$ cat config.mk
export PLATFORM = asap7
export DESIGN_NAME = passcode_tx
export DESIGN_NICKNAME = d
export VERILOG_FILES = /design/src/rtl/passcode_tx.sv
export SDC_FILE = /design/constraint.sdc
export NUM_CORES = 1
export LEC_CHECK = 0
export BUFFER_PORTS_ARGS = -buffer_cell BUFx4_ASAP7_75t_R
export CORE_MARGIN = 1.2
export CORE_UTILIZATION = 50
export CORNER = WC
export DETAILED_ROUTE_END_ITERATION = 16
export PLACE_DENSITY = 0.76
export SETUP_SLACK_MARGIN = 40.0
export SYNTH_ARGS = -nofsm -noshare
export SYNTH_HDL_FRONTEND = slang
export SYNTH_SLANG_ARGS = --single-unit
$ cat constraint.sdc
# times in ps, capacitances in fF
create_clock -name clk -period 325 [get_ports clk]
set_clock_uncertainty 5 [all_clocks]
set_input_delay 32.5 -clock clk [delete_from_list [all_inputs] [get_ports clk]]
set_output_delay 32.5 -clock clk [all_outputs]
set_load 0.5 [all_outputs]
$ cat src/rtl/passcode_tx.sv
`default_nettype none
// ============================================================================
// Module   : passcode_tx
// Purpose  : Serializes a captured passcode to a guard over a four-phase
//            rq/ak handshake, LANES bits per beat. Defining the macro
//            PASSCODE_TX_TIMEOUT_EN bounds each handshake wait by TO_CYCLES.
// Revision : 1.0 - initial release
// ============================================================================
module passcode_tx #(
  parameter int WIDTH     = 16,
  parameter int LANES     = 1,
  parameter int MSB_FIRST = 1,
  parameter int TO_CYCLES = 255
) (
  input  logic             clk,
  input  logic             rst_n,
  input  logic             rd,
  input  logic             ak,
  input  logic             en,
  input  logic [WIDTH-1:0] passcode,
  output logic             rq,
  output logic [LANES-1:0] dout,
  output logic             beat_done,
  output logic             done,
  output logic             busy,
  output logic             to_err
);

  localparam int c_beats = WIDTH / LANES;
  localparam int c_cw    = (c_beats > 1) ? $clog2(c_beats) : 1;
  localparam logic [c_cw-1:0] c_last = c_cw'(c_beats - 1);

  typedef enum logic [2:0] {
    IDLE    = 3'd0,
    LOAD    = 3'd1,
    DRIVE   = 3'd2,
    WAIT_HI = 3'd3,
    WAIT_LO = 3'd4,
    NEXT    = 3'd5
  } state_t;

  state_t            r_state;
  state_t            w_state_nxt;
  logic              r_rq;
  logic              w_rq_nxt;
  logic [LANES-1:0]  r_dout;
  logic [LANES-1:0]  w_dout_nxt;
  logic              r_beat_done;
  logic              w_beat_done_nxt;
  logic              r_done;
  logic              w_done_nxt;
  logic [WIDTH-1:0]  r_sr;
  logic [WIDTH-1:0]  w_sr_nxt;
  logic [c_cw-1:0]   r_cnt;
  logic [c_cw-1:0]   w_cnt_nxt;
  logic [LANES-1:0]  w_lane;
  logic [WIDTH-1:0]  w_shifted;

  // The sending end of the shift register is fixed at build time.
  generate
    if (MSB_FIRST != 0) begin : g_msb_first
      assign w_lane    = r_sr[WIDTH-1 -: LANES];
      assign w_shifted = r_sr << LANES;
    end else begin : g_lsb_first
      assign w_lane    = r_sr[LANES-1:0];
      assign w_shifted = r_sr >> LANES;
    end
  endgenerate

`ifdef PASSCODE_TX_TIMEOUT_EN
  localparam int c_tw = (TO_CYCLES > 1) ? $clog2(TO_CYCLES) : 1;
  localparam logic [c_tw-1:0] c_to_last = c_tw'(TO_CYCLES - 1);

  logic [c_tw-1:0] r_to;
  logic [c_tw-1:0] w_to_nxt;
  logic            r_to_err;
  logic            w_to_err_nxt;
`endif

  always_ff @(posedge clk or negedge rst_n) begin
    if (!rst_n) begin
      r_state <= IDLE;
    end else begin
      r_state <= w_state_nxt;
    end
  end

  always_comb begin
    w_state_nxt     = r_state;
    w_rq_nxt        = r_rq;
    w_dout_nxt      = r_dout;
    w_sr_nxt        = r_sr;
    w_cnt_nxt       = r_cnt;
    w_beat_done_nxt = 1'b0;
    w_done_nxt      = 1'b0;
    unique case (r_state)
      IDLE: begin
        if (rd && en) begin
          w_cnt_nxt   = '0;
          w_state_nxt = LOAD;
        end
      end
      LOAD: begin
        w_sr_nxt    = passcode;
        w_state_nxt = DRIVE;
      end
      DRIVE: begin
        // A still-high ak belongs to an earlier handshake; never overlap it.
        if (!ak) begin
          w_dout_nxt  = w_lane;
          w_rq_nxt    = 1'b1;
          w_state_nxt = WAIT_HI;
        end
      end
      WAIT_HI: begin
        if (ak) begin
          w_rq_nxt    = 1'b0;
          w_state_nxt = WAIT_LO;
        end
      end
      WAIT_LO: begin
        if (!ak) begin
          w_beat_done_nxt = 1'b1;
          w_state_nxt     = NEXT;
        end
      end
      NEXT: begin
        w_sr_nxt = w_shifted;
        if (r_cnt == c_last) begin
          w_done_nxt  = 1'b1;
          w_state_nxt = IDLE;
        end else begin
          w_cnt_nxt   = r_cnt + 1'b1;
          w_state_nxt = DRIVE;
        end
      end
      default: w_state_nxt = IDLE;
    endcase

`ifdef PASSCODE_TX_TIMEOUT_EN
    w_to_nxt     = '0;
    w_to_err_nxt = 1'b0;
    // Counter only advances while a wait state holds; any transition clears it.
    if ((r_state == WAIT_HI && !ak) || (r_state == WAIT_LO && ak)) begin
      if (r_to == c_to_last) begin
        w_rq_nxt        = 1'b0;
        w_to_err_nxt    = 1'b1;
        w_done_nxt      = 1'b0;
        w_beat_done_nxt = 1'b0;
        w_state_nxt     = IDLE;
      end else begin
        w_to_nxt = r_to + 1'b1;
      end
    end
`endif
  end

  always_ff @(posedge clk or negedge rst_n) begin
    if (!rst_n) begin
      r_rq        <= 1'b0;
      r_dout      <= '0;
      r_beat_done <= 1'b0;
      r_done      <= 1'b0;
      r_sr        <= '0;
      r_cnt       <= '0;
    end else begin
      r_rq        <= w_rq_nxt;
      r_dout      <= w_dout_nxt;
      r_beat_done <= w_beat_done_nxt;
      r_done      <= w_done_nxt;
      r_sr        <= w_sr_nxt;
      r_cnt       <= w_cnt_nxt;
    end
  end

`ifdef PASSCODE_TX_TIMEOUT_EN
  always_ff @(posedge clk or negedge rst_n) begin
    if (!rst_n) begin
      r_to     <= '0;
      r_to_err <= 1'b0;
    end else begin
      r_to     <= w_to_nxt;
      r_to_err <= w_to_err_nxt;
    end
  end

  assign to_err = r_to_err;
`else
  assign to_err = 1'b0;
`endif

  assign rq        = r_rq;
  assign dout      = r_dout;
  assign beat_done = r_beat_done;
  assign done      = r_done;
  assign busy      = (r_state != IDLE);

endmodule
`default_nettype wire

==> results.json, run 1 <==
{
  "antenna_cells": 0,
  "yosysWarningCount": 1,
  "dpl_worst_slack_ps": -7.53,
  "swShare_pct": 36.0,
  "timing.final.crit_share_pct": 103,
  "worst_setup_path_end_kind": "register",
  "grt_use_total_pct": 6.03,
  "holdWs_ps": 3.33,
  "drv_cap": 0,
  "antenna_left": 0,
  "avgSynthCellArea_um2": 0.151,
  "violations": "negative setup slack",
  "synth_compound_area_share_pct": 24.5,
  "synth_comb_area_leader": "compound AO/OA/AOI/OAI gates",
  "worstPathMaxFanout": 8,
  "num_io_pins": 27,
  "dp_hpwl_um": 262,
  "p_int_uw": 227,
  "irDropWorstVdd_v": 0.00478,
  "cts_buffer_depth": 2,
  "insertion_delay_ps": 76,
  "holdCritStartpoint": "passcode[4]",
  "yosys.area_share.simple_pct": 17.0,
  "gr-total-overflow": 0,
  "p_leak_uw": 0.280,
  "rsz0062_at_grt": "yes",
  "power_density_nw_per_um2": 12900,
  "wire_per_inst_um": 1.42,
  "layout.nets": 231,
  "setup_viol": 20,
  "ys_seq_elements": 27,
  "status": "finished with violations",
  "die_x_um": 8.80,
  "utilization_pct": 70.2,
  "via_count": 1497,
  "grt_max_degree": 30,
  "drc": 0,
  "syn_to_final_growth_pct": 34.4,
  "critPathKind": "register to register",
  "cts_tree": "done",
  "coreArea_um2": 39.2,
  "grt_pass1_vias": 1416,
  "r2r_start": "r_state[1]",
  "ys_seq_area_share_pct": 50.0,
  "fmax_mhz": 2980,
  "worstPathRequired_ps": 378,
  "core.rowCount": 23,
  "routabilityCongestion": 0.476,
  "ys.flop_type": "DFFASRHQNx1",
  "synth.top_cell.area_share_pct": 50.0,
  "finalCriticalPeriod_ps": 335,
  "synth_most_common_cell": "DFFASRHQNx1",
  "share_seq_of_total_power_pct": 40.8,
  "nFillCells": 209,
  "start_util_pct": 52.2,
  "drtIter0Drc": 71,
  "synth_cells": 136,
  "hold_viol": 0,
  "critPathLaunchType": "register",
  "p_switching_uw": 128,
  "yosys-top-cells-count": "27 x DFFASRHQNx1, 18 x NAND2x1, 16 x AOI21x1, 15 x OA211x2, 14 x INVx1",
  "first_pass_iters": 2,
  "cts.htree.levels": 1,
  "cts-buffers-inserted": 3,
  "cts_root_buf": "BUFx2",
  "yosysTopAreaCell": "DFFASRHQNx1",
  "synthXorXnorAreaFrac_pct": 0,
  "worst_slack_ps": -10.4,
  "startpoint": "r_state[1]",
  "tightest_slew_ps": 182,
  "synthTopCellsByArea": "DFFASRHQNx1 50%, AOI21x1 9.1%, OA211x2 8.5%, NAND2x1 7.7%, AO21x1 3.8%",
  "cp.arrival_ps": 389,
  "wirelength_um": 361,
  "drive_gt1_share_pct": 43.1,
  "drv_slew": 0,
  "clock_sinks": 27,
  "synth_cell_types": 22,
  "io_buffers": 25,
  "grt_pass1_wl_um": 607,
  "die_area_um2": 77.4,
  "combPwrFrac_pct": 50.1,
  "synth_async_sr_flop_share_pct": 100,
  "slew_headroom_pct": 43.1,
  "clkPwrFrac_pct": 9.1,
  "synth-adder-area-share_pct": 0,
  "via_per_inst": 5.87,
  "die_y_um": 8.80,
  "synth_area_um2": 20.5,
  "hold_path.class": "input port to register",
  "clk_pin_slew_ps": 73
}
==> power by group through the flow <==
| stage | Clock [uW] | Sequential (uW) | Combinational [uW] |
|---|---|---|---|
| 2_1_floorplan | 0 | 142 | 130 |
| 3_3_place_gp | 0 | 147 | 146 |
| 3_5_place_dp | 0 | 147 | 150 |
| 4_1_cts | 32.9 | 145 | 163 |
| 5_1_grt | 34.6 | 147 | 188 |
| 6_report | 32.4 | 145 | 178 |
==> layout make-up <==
| class | count | area (um^2) | area share [%] |
|---|---|---|---|
| clock inverters | 1 | 0.0875 | 0.318 |
| well taps | 46 | 1.34 | 4.87 |
| clock buffers | 3 | 0.219 | 0.794 |
| inverters | 15 | 0.729 | 2.65 |
| multi-input cells | 82 | 8.69 | 31.6 |
| flip-flops and latches | 27 | 10.2 | 37.2 |
| tie cells | 28 | 1.22 | 4.45 |
| repair buffers | 53 | 5.02 | 18.2 |
==> metrics by stage <==
step           setup TNS (ps)  area (um^2)  std cells  total power [uW]
6_report                -91.9         27.5        255               355
3_3_place_gp                0         25.4        232               293
2_1_floorplan               0         21.8        162               272
4_1_cts                 -39.2         26.6        247               340
5_1_grt                  -238         27.5        255               370
3_5_place_dp            -63.6         25.4        232               297
==> repair_timing <==
action | CTS | global route
hold buffers | 6 | 4
pin swaps | 2 | 2
endpoints found under the setup margin | 25 | 30
resized for setup | 5 | 9
endpoints found under the hold margin | 30 | 4
setup buffers | 5 | 4
==> state kept, by name, indices dropped and copies added (netlist names) <==
register	flops
done	1
r_cnt	4
dout	1
r_sr	16
r_state	3
beat_done	1
rq	1
==> final timing paths <==
kind	to	slack, ps	cells past startpoint
max	r_cnt[1]	-10	5
min	r_sr[4]	3	4
max reg2reg	r_cnt[1]	-10	5
min reg2reg	r_sr[8]	75	1
max in group asynchronous	r_sr[4]	244	3
min in group asynchronous	r_sr[1]	23	3
==> worst max-delay path: stages, from the launching register on <==
cell	delay (ps)
DFFASRHQNx1	109
BUFx6f	36
BUFx3	40
AND3x4	54
AOI21x1	25
AO221x1	46
==> metal layers <==
| layer | GRT usage [%] | routed length [um] | vias to the layer above |
|---|---|---|---|
| M1 | - | - | 576 |
| M2 | 13.5 | 141 | 829 |
| M3 | 11.7 | 176 | 68 |
| M4 | 1.76 | 23 | 24 |
| M5 | 2.61 | 20 | 0 |
| M6 | 0 | 0 | 0 |
| M7 | 0 | 0 | - |
==> layout by cell type, fill, tap and decap left out, types with 2 or more instances in the layout <==
master       netlist  layout
AND3x1             6       5
AO21x1             9       9
AOI21x1           16      16
OR3x1              4       4
TIEHIx1            1      27
BUFx6f             3       4
NAND2x2            0       2
BUFx4              0      23
AND3x2             1       2
OA21x2             2       2
BUFx3              3       4
BUFx2              4      22
INVx2              1       3
OA211x2           15      15
BUFx4f             0       2
NAND2x1           18      16
DFFASRHQNx1       27      27
AND2x2             5       4
AND3x4             2       2
INVx1             14      11
==> logic make-up after synthesis <==
family,after synthesis
and+or+nand+nor,37
other,2
DFF,27
AOI/OAI and AO/OA,45
buffers and inverters,25
(Power assumes the default switching activity.)
==> inputs of run 2 (changes only) <==
--- a/config.mk
+++ b/config.mk
@@ -10,6 +10,7 @@
 export CORE_UTILIZATION = 50
 export CORNER = WC
 export DETAILED_ROUTE_END_ITERATION = 16
+export HOLD_SLACK_MARGIN = 10.0
 export PLACE_DENSITY = 0.76
 export SETUP_SLACK_MARGIN = 40.0
 export SYNTH_ARGS = -nofsm -noshare
==> results.json, run 2 (same netlist as run 1, synthesis figures left out) <==
{
  "dpl_worst_slack_ps": -7.53,
  "hold_viol": 0,
  "grt_pass1_vias": 1483,
  "die_y_um": 8.80,
  "gr-total-overflow": 0,
  "cts-buffers-inserted": 3,
  "wirelength_um": 370,
  "die_area_um2": 77.4,
  "reg_top3": "r_sr: 16 flops, r_cnt: 4 flops, r_state: 3 flops",
  "status": "finished with violations",
  "cts.htree.levels": 1,
  "rsz0062_at_grt": "yes",
  "drv_slew": 0,
  "cp_cell_sequence": "BUFx6f -> AND3x4 -> INVx3 -> BUFx6f",
  "grt_max_degree": 30,
  "num_io_pins": 27,
  "clk_pin_slew_ps": 70,
  "grt_pass1_wl_um": 632,
  "routabilityCongestion": 0.476,
  "worstPathMaxFanout": 3,
  "first_pass_iters": 3,
  "place_inst": 232,
  "start_util_pct": 52.2,
  "slew_headroom_pct": 43.2,
  "crit_path_max_incr_delay_ps": 109,
  "layout.nets": 241,
  "dpl_cell_area_um2": 25.4,
  "timing.final.crit_share_pct": 103,
  "violations": "negative setup slack",
  "die_x_um": 8.80,
  "antenna_left": 0,
  "syn_to_final_growth_pct": 38.0,
  "io_buffers": 25,
  "via_per_inst": 5.84,
  "via_count": 1547,
  "crit_cells": 4,
  "nFillCells": 206,
  "reg2reg_depth": 5,
  "m2Wirelength_um": 142,
  "critPathKind": "register to output pin",
  "multi_input_area_um2": 8.69,
  "largest_reg_flops": 16,
  "crit_top_cell": "BUFx6f",
  "layout_commonest_cell": "BUFx2",
  "irDropWorstVdd_v": 0.00478,
  "fmax_mhz": 2990,
  "drive_gt1_share_pct": 45.7,
  "antenna_cells": 0,
  "stdcell_area_um2": 28.3,
  "dp_hpwl_um": 262,
  "final_cell_mix": "32 x BUFx2, 27 x DFFASRHQNx1, 27 x TIEHIx1",
  "drc": 0,
  "grt_use_total_pct": 6.25,
  "critPathLaunchType": "register",
  "p_leak_uw": 0.289,
  "tightest_slew_ps": 182,
  "holdPathStages": 4,
  "cp_num_buf_inv": 3,
  "dr_wl_m4_um": 23,
  "worst_slack_ps": -9.84,
  "setup_viol": 20,
  "crit_family": "flip-flops",
  "cts_tree": "done",
  "worst_setup_path_end_kind": "output pin",
  "hold_path.class": "input port to register",
  "coreArea_um2": 39.2,
  "cp.arrival_ps": 297,
  "crit_slowest_cell": "DFFASRHQNx1",
  "core.rowCount": 23,
  "utilization_pct": 72.1,
  "stdcell_count": 265,
  "seq_area_um2": 10.2,
  "insertion_delay_ps": 76,
  "drv_cap": 0,
  "drtIter0Drc": 65,
  "clock_sinks": 27,
  "top_register": "r_sr",
  "cts_root_buf": "BUFx2",
  "totalNegativeSetupSlack_ps": -96.1,
  "finalCriticalPeriod_ps": 335,
  "wire_per_inst_um": 1.40,
  "cts_buffer_depth": 2,
  "worstPathRequired_ps": 288,
  "power_density_nw_per_um2": 12600,
  "routed-wl-m3_um": 184
}
==> run 2: cell types whose count changed in the layout (fill, tap and decap cells not counted) <==
cell | before | now
BUFx2 | 22 | 32
==> run 2: per-stage QoR <==
step	total power [uW]	hold WS, ps
after floorplan	272	-0.748
after global placement	293	53.6
after detailed placement	297	53.2
after CTS	342	11.3
after global routing	372	12.7
final	357	13.0
==> run 2: timing repair <==
item,CTS,global route
setup buffers,5,4
pin swaps,2,2
endpoints found under the setup margin,25,30
gates resized for setup,5,9
hold endpoints to repair,44,0
hold buffers,20,0
==> run 2: worst paths after layout <==
path / slack [ps] / to / startpoint
setup reg to reg: -9 / r_cnt[1] / r_state[1]
setup / recovery: -10 / busy / r_state[1]
hold / removal: 13 / beat_done / ak
min in group asynchronous: 23 / r_sr[1] / rst_n
max in group asynchronous: 244 / r_sr[4] / rst_n
hold reg to reg: 75 / r_sr[8] / r_sr[8]
==> run 2: worst reg2reg max path, stage by stage (launching register included) <==
cell	delay [ps]
DFFASRHQNx1	109
BUFx6f	36
BUFx3	40
AND3x4	56
AOI21x1	25
AO221x1	45
==> run 2: layout make-up <==
cell class	instances	share of cell area [%]
Tap cell	46	4.74
Timing Repair Buffer	63	20.3
Clock buffer	3	0.774
Tie cell	28	4.33
Clock inverter	1	0.309
Sequential cell	27	36.2
Inverter	15	2.58
Multi-Input combinational cell	82	30.7
==> run 2: report_power, final <==
part / switching [uW] / total, uW / leakage [uW] / internal, uW
Clock: 23.6 / 32.5 / 0.00424 / 8.92
Combinational: 82.4 / 180 / 0.219 / 97.0
Sequential: 22.6 / 145 / 0.0660 / 122
Total: 129 / 357 / 0.289 / 228
==> run 2: routing by layer <==
layer | GRT usage, % | up-vias | part of all wire [%]
M2 | 13.6 | 857 | 38
M1 | - | 596 | -
M3 | 12.5 | 73 | 50
M5 | 2.78 | 0 | 5.1
M4 | 1.81 | 21 | 6.2
M7 | 0 | - | 0
M6 | 0 | 0 | 0
==> inputs of run 3 (changes only) <==
--- a/config.mk
+++ b/config.mk
@@ -7,11 +7,11 @@
 export LEC_CHECK = 0
 export BUFFER_PORTS_ARGS = -buffer_cell BUFx4_ASAP7_75t_R
 export CORE_MARGIN = 1.2
-export CORE_UTILIZATION = 50
+export CORE_UTILIZATION = 56
 export CORNER = WC
 export DETAILED_ROUTE_END_ITERATION = 16
 export HOLD_SLACK_MARGIN = 10.0
-export PLACE_DENSITY = 0.76
+export PLACE_DENSITY = 0.81
 export SETUP_SLACK_MARGIN = 40.0
 export SYNTH_ARGS = -nofsm -noshare
 export SYNTH_HDL_FRONTEND = slang
==> constraint.sdc (replaced) <==
# times in ps, capacitances in fF
create_clock -name clk -period 320 [get_ports clk]
set_clock_uncertainty 5 [all_clocks]
set_input_delay 32 -clock clk [delete_from_list [all_inputs] [get_ports clk]]
set_output_delay 32 -clock clk [all_outputs]
set_load 0.5 [all_outputs]
==> results.json, run 3 (same netlist as run 1, synthesis figures left out) <==
{
  "clock_sinks": 27,
  "timing.final.crit_share_pct": 104,
  "grt_max_degree": 28,
  "antenna_left": 0,
  "hold_viol": 0,
  "grt_use_total_pct": 7.80,
  "drive_gt1_share_pct": 48.4,
  "top_register": "r_sr",
  "clk_pin_slew_ps": 67,
  "slew_headroom_pct": 43.6,
  "layout.nets": 247,
  "drv_cap": 0,
  "utilization_pct": 86.1,
  "wirelength_um": 440,
  "grt_pass1_vias": 1602,
  "p_leak_uw": 0.323,
  "worst_slack_ps": -13.9,
  "worst_setup_path_end_kind": "register",
  "die_x_um": 8.45,
  "dp_hpwl_um": 277,
  "io_buffers": 25,
  "drc": 0,
  "irDropWorstVdd_v": 0.00530,
  "worstPathRequired_ps": 371,
  "gr-total-overflow": 0,
  "via_per_inst": 6.10,
  "drv_slew": 0,
  "violations": "negative setup slack",
  "die_y_um": 8.45,
  "cts_tree": "done",
  "syn_to_final_growth_pct": 42.8,
  "wire_per_inst_um": 1.65,
  "stdcell_count": 267,
  "reg_top3": "r_sr: 16 flops, r_cnt: 4 flops, r_state: 3 flops",
  "via_count": 1630,
  "largest_reg_flops": 16,
  "place_inst": 231,
  "cts.htree.levels": 1,
  "tightest_slew_ps": 181,
  "hold_path.class": "input port to register",
  "status": "finished with violations",
  "die_area_um2": 71.4,
  "insertion_delay_ps": 74,
  "start_util_pct": 60.3,
  "cp.arrival_ps": 385,
  "coreArea_um2": 34.0,
  "power_density_nw_per_um2": 13000,
  "rsz0062_at_grt": "yes",
  "cts_buffer_depth": 2,
  "grt_pass1_wl_um": 707,
  "num_io_pins": 27,
  "antenna_cells": 0,
  "layout_commonest_cell": "BUFx2",
  "worstPathMaxFanout": 5,
  "cts_root_buf": "BUFx2",
  "cts-buffers-inserted": 3,
  "drtIter0Drc": 24,
  "finalCriticalPeriod_ps": 334,
  "first_pass_iters": 4,
  "core.rowCount": 21,
  "fmax_mhz": 3000,
  "final_cell_mix": "31 x BUFx2, 27 x DFFASRHQNx1, 27 x TIEHIx1",
  "routabilityCongestion": 0.495,
  "critPathKind": "register to register",
  "setup_viol": 9,
  "critPathLaunchType": "register"
}
## run 3: routing by layer
layer / up-vias / routed length, um / GRT usage, %
M1: 609 / - / -
M2: 868 / 135 / 15.9
M3: 131 / 244 / 17.7
M4: 20 / 42 / 1.67
M5: 2 / 18 / 2.49
M6: 0 / 0 / 0
M7: - / 0 / 0
## run 3: final timing paths
check	startpoint	endpoint	slack, ps	depth (start not counted)
max	r_state[0]	r_cnt[1]	-14	5
min	passcode[9]	r_sr[9]	12	4
max reg2reg	r_state[0]	r_cnt[1]	-14	5
min reg2reg	r_sr[7]	r_sr[7]	76	1
max in group asynchronous	rst_n	r_cnt[1]	238	3
min in group asynchronous	rst_n	r_sr[10]	23	3
## run 3: final cells by class
cell class / count / area [um^2]
multi-input cells: 83 / 9.13
repair buffers: 68 / 6.42
tie cells: 28 / 1.22
inverters: 15 / 0.729
flip-flops and latches: 27 / 10.2
clock buffers: 4 / 0.292
fillers: 125 / 4.74
well taps: 42 / 1.22
## run 3: where the power goes
part	internal, uW	switching, uW
clock	9.96	21.9
sequential	124	24.2
combinational	108	91.8
total	241	138
## run 3: worst max-delay path, stage by stage, from the launching register on
cell,delay (ps)
DFFASRHQNx1,126
INVx2,37
BUFx3,35
AND3x4,42
AND3x1,39
AO221x1,30
## run 3: stage by stage
step,hold WS (ps),power (uW),TNS (ps),setup slack [ps],instance area (um^2)
global route,11.0,394,-177,-19.8,29.2
finish,12.2,380,-50.6,-13.9,29.2
floorplan,-1.25,276,-1.36,-1.36,21.8
CTS,10.9,364,-40.8,-9.80,28.1
global placement,52.2,296,-23.1,-17.9,25.3
detailed placement,52.6,300,-97.2,-24.4,25.3
## run 3: what timing repair did
| action | CTS | global route |
|---|---|---|
| setup buffers | 7 | 2 |
| endpoints found under the hold margin | 38 | 6 |
| setup endpoints to repair | 28 | 30 |
| pin swaps | 14 | 12 |
| hold buffers | 14 | 6 |
| gates resized for setup | 22 | 14 |
| gates cloned | 3 | 0 |
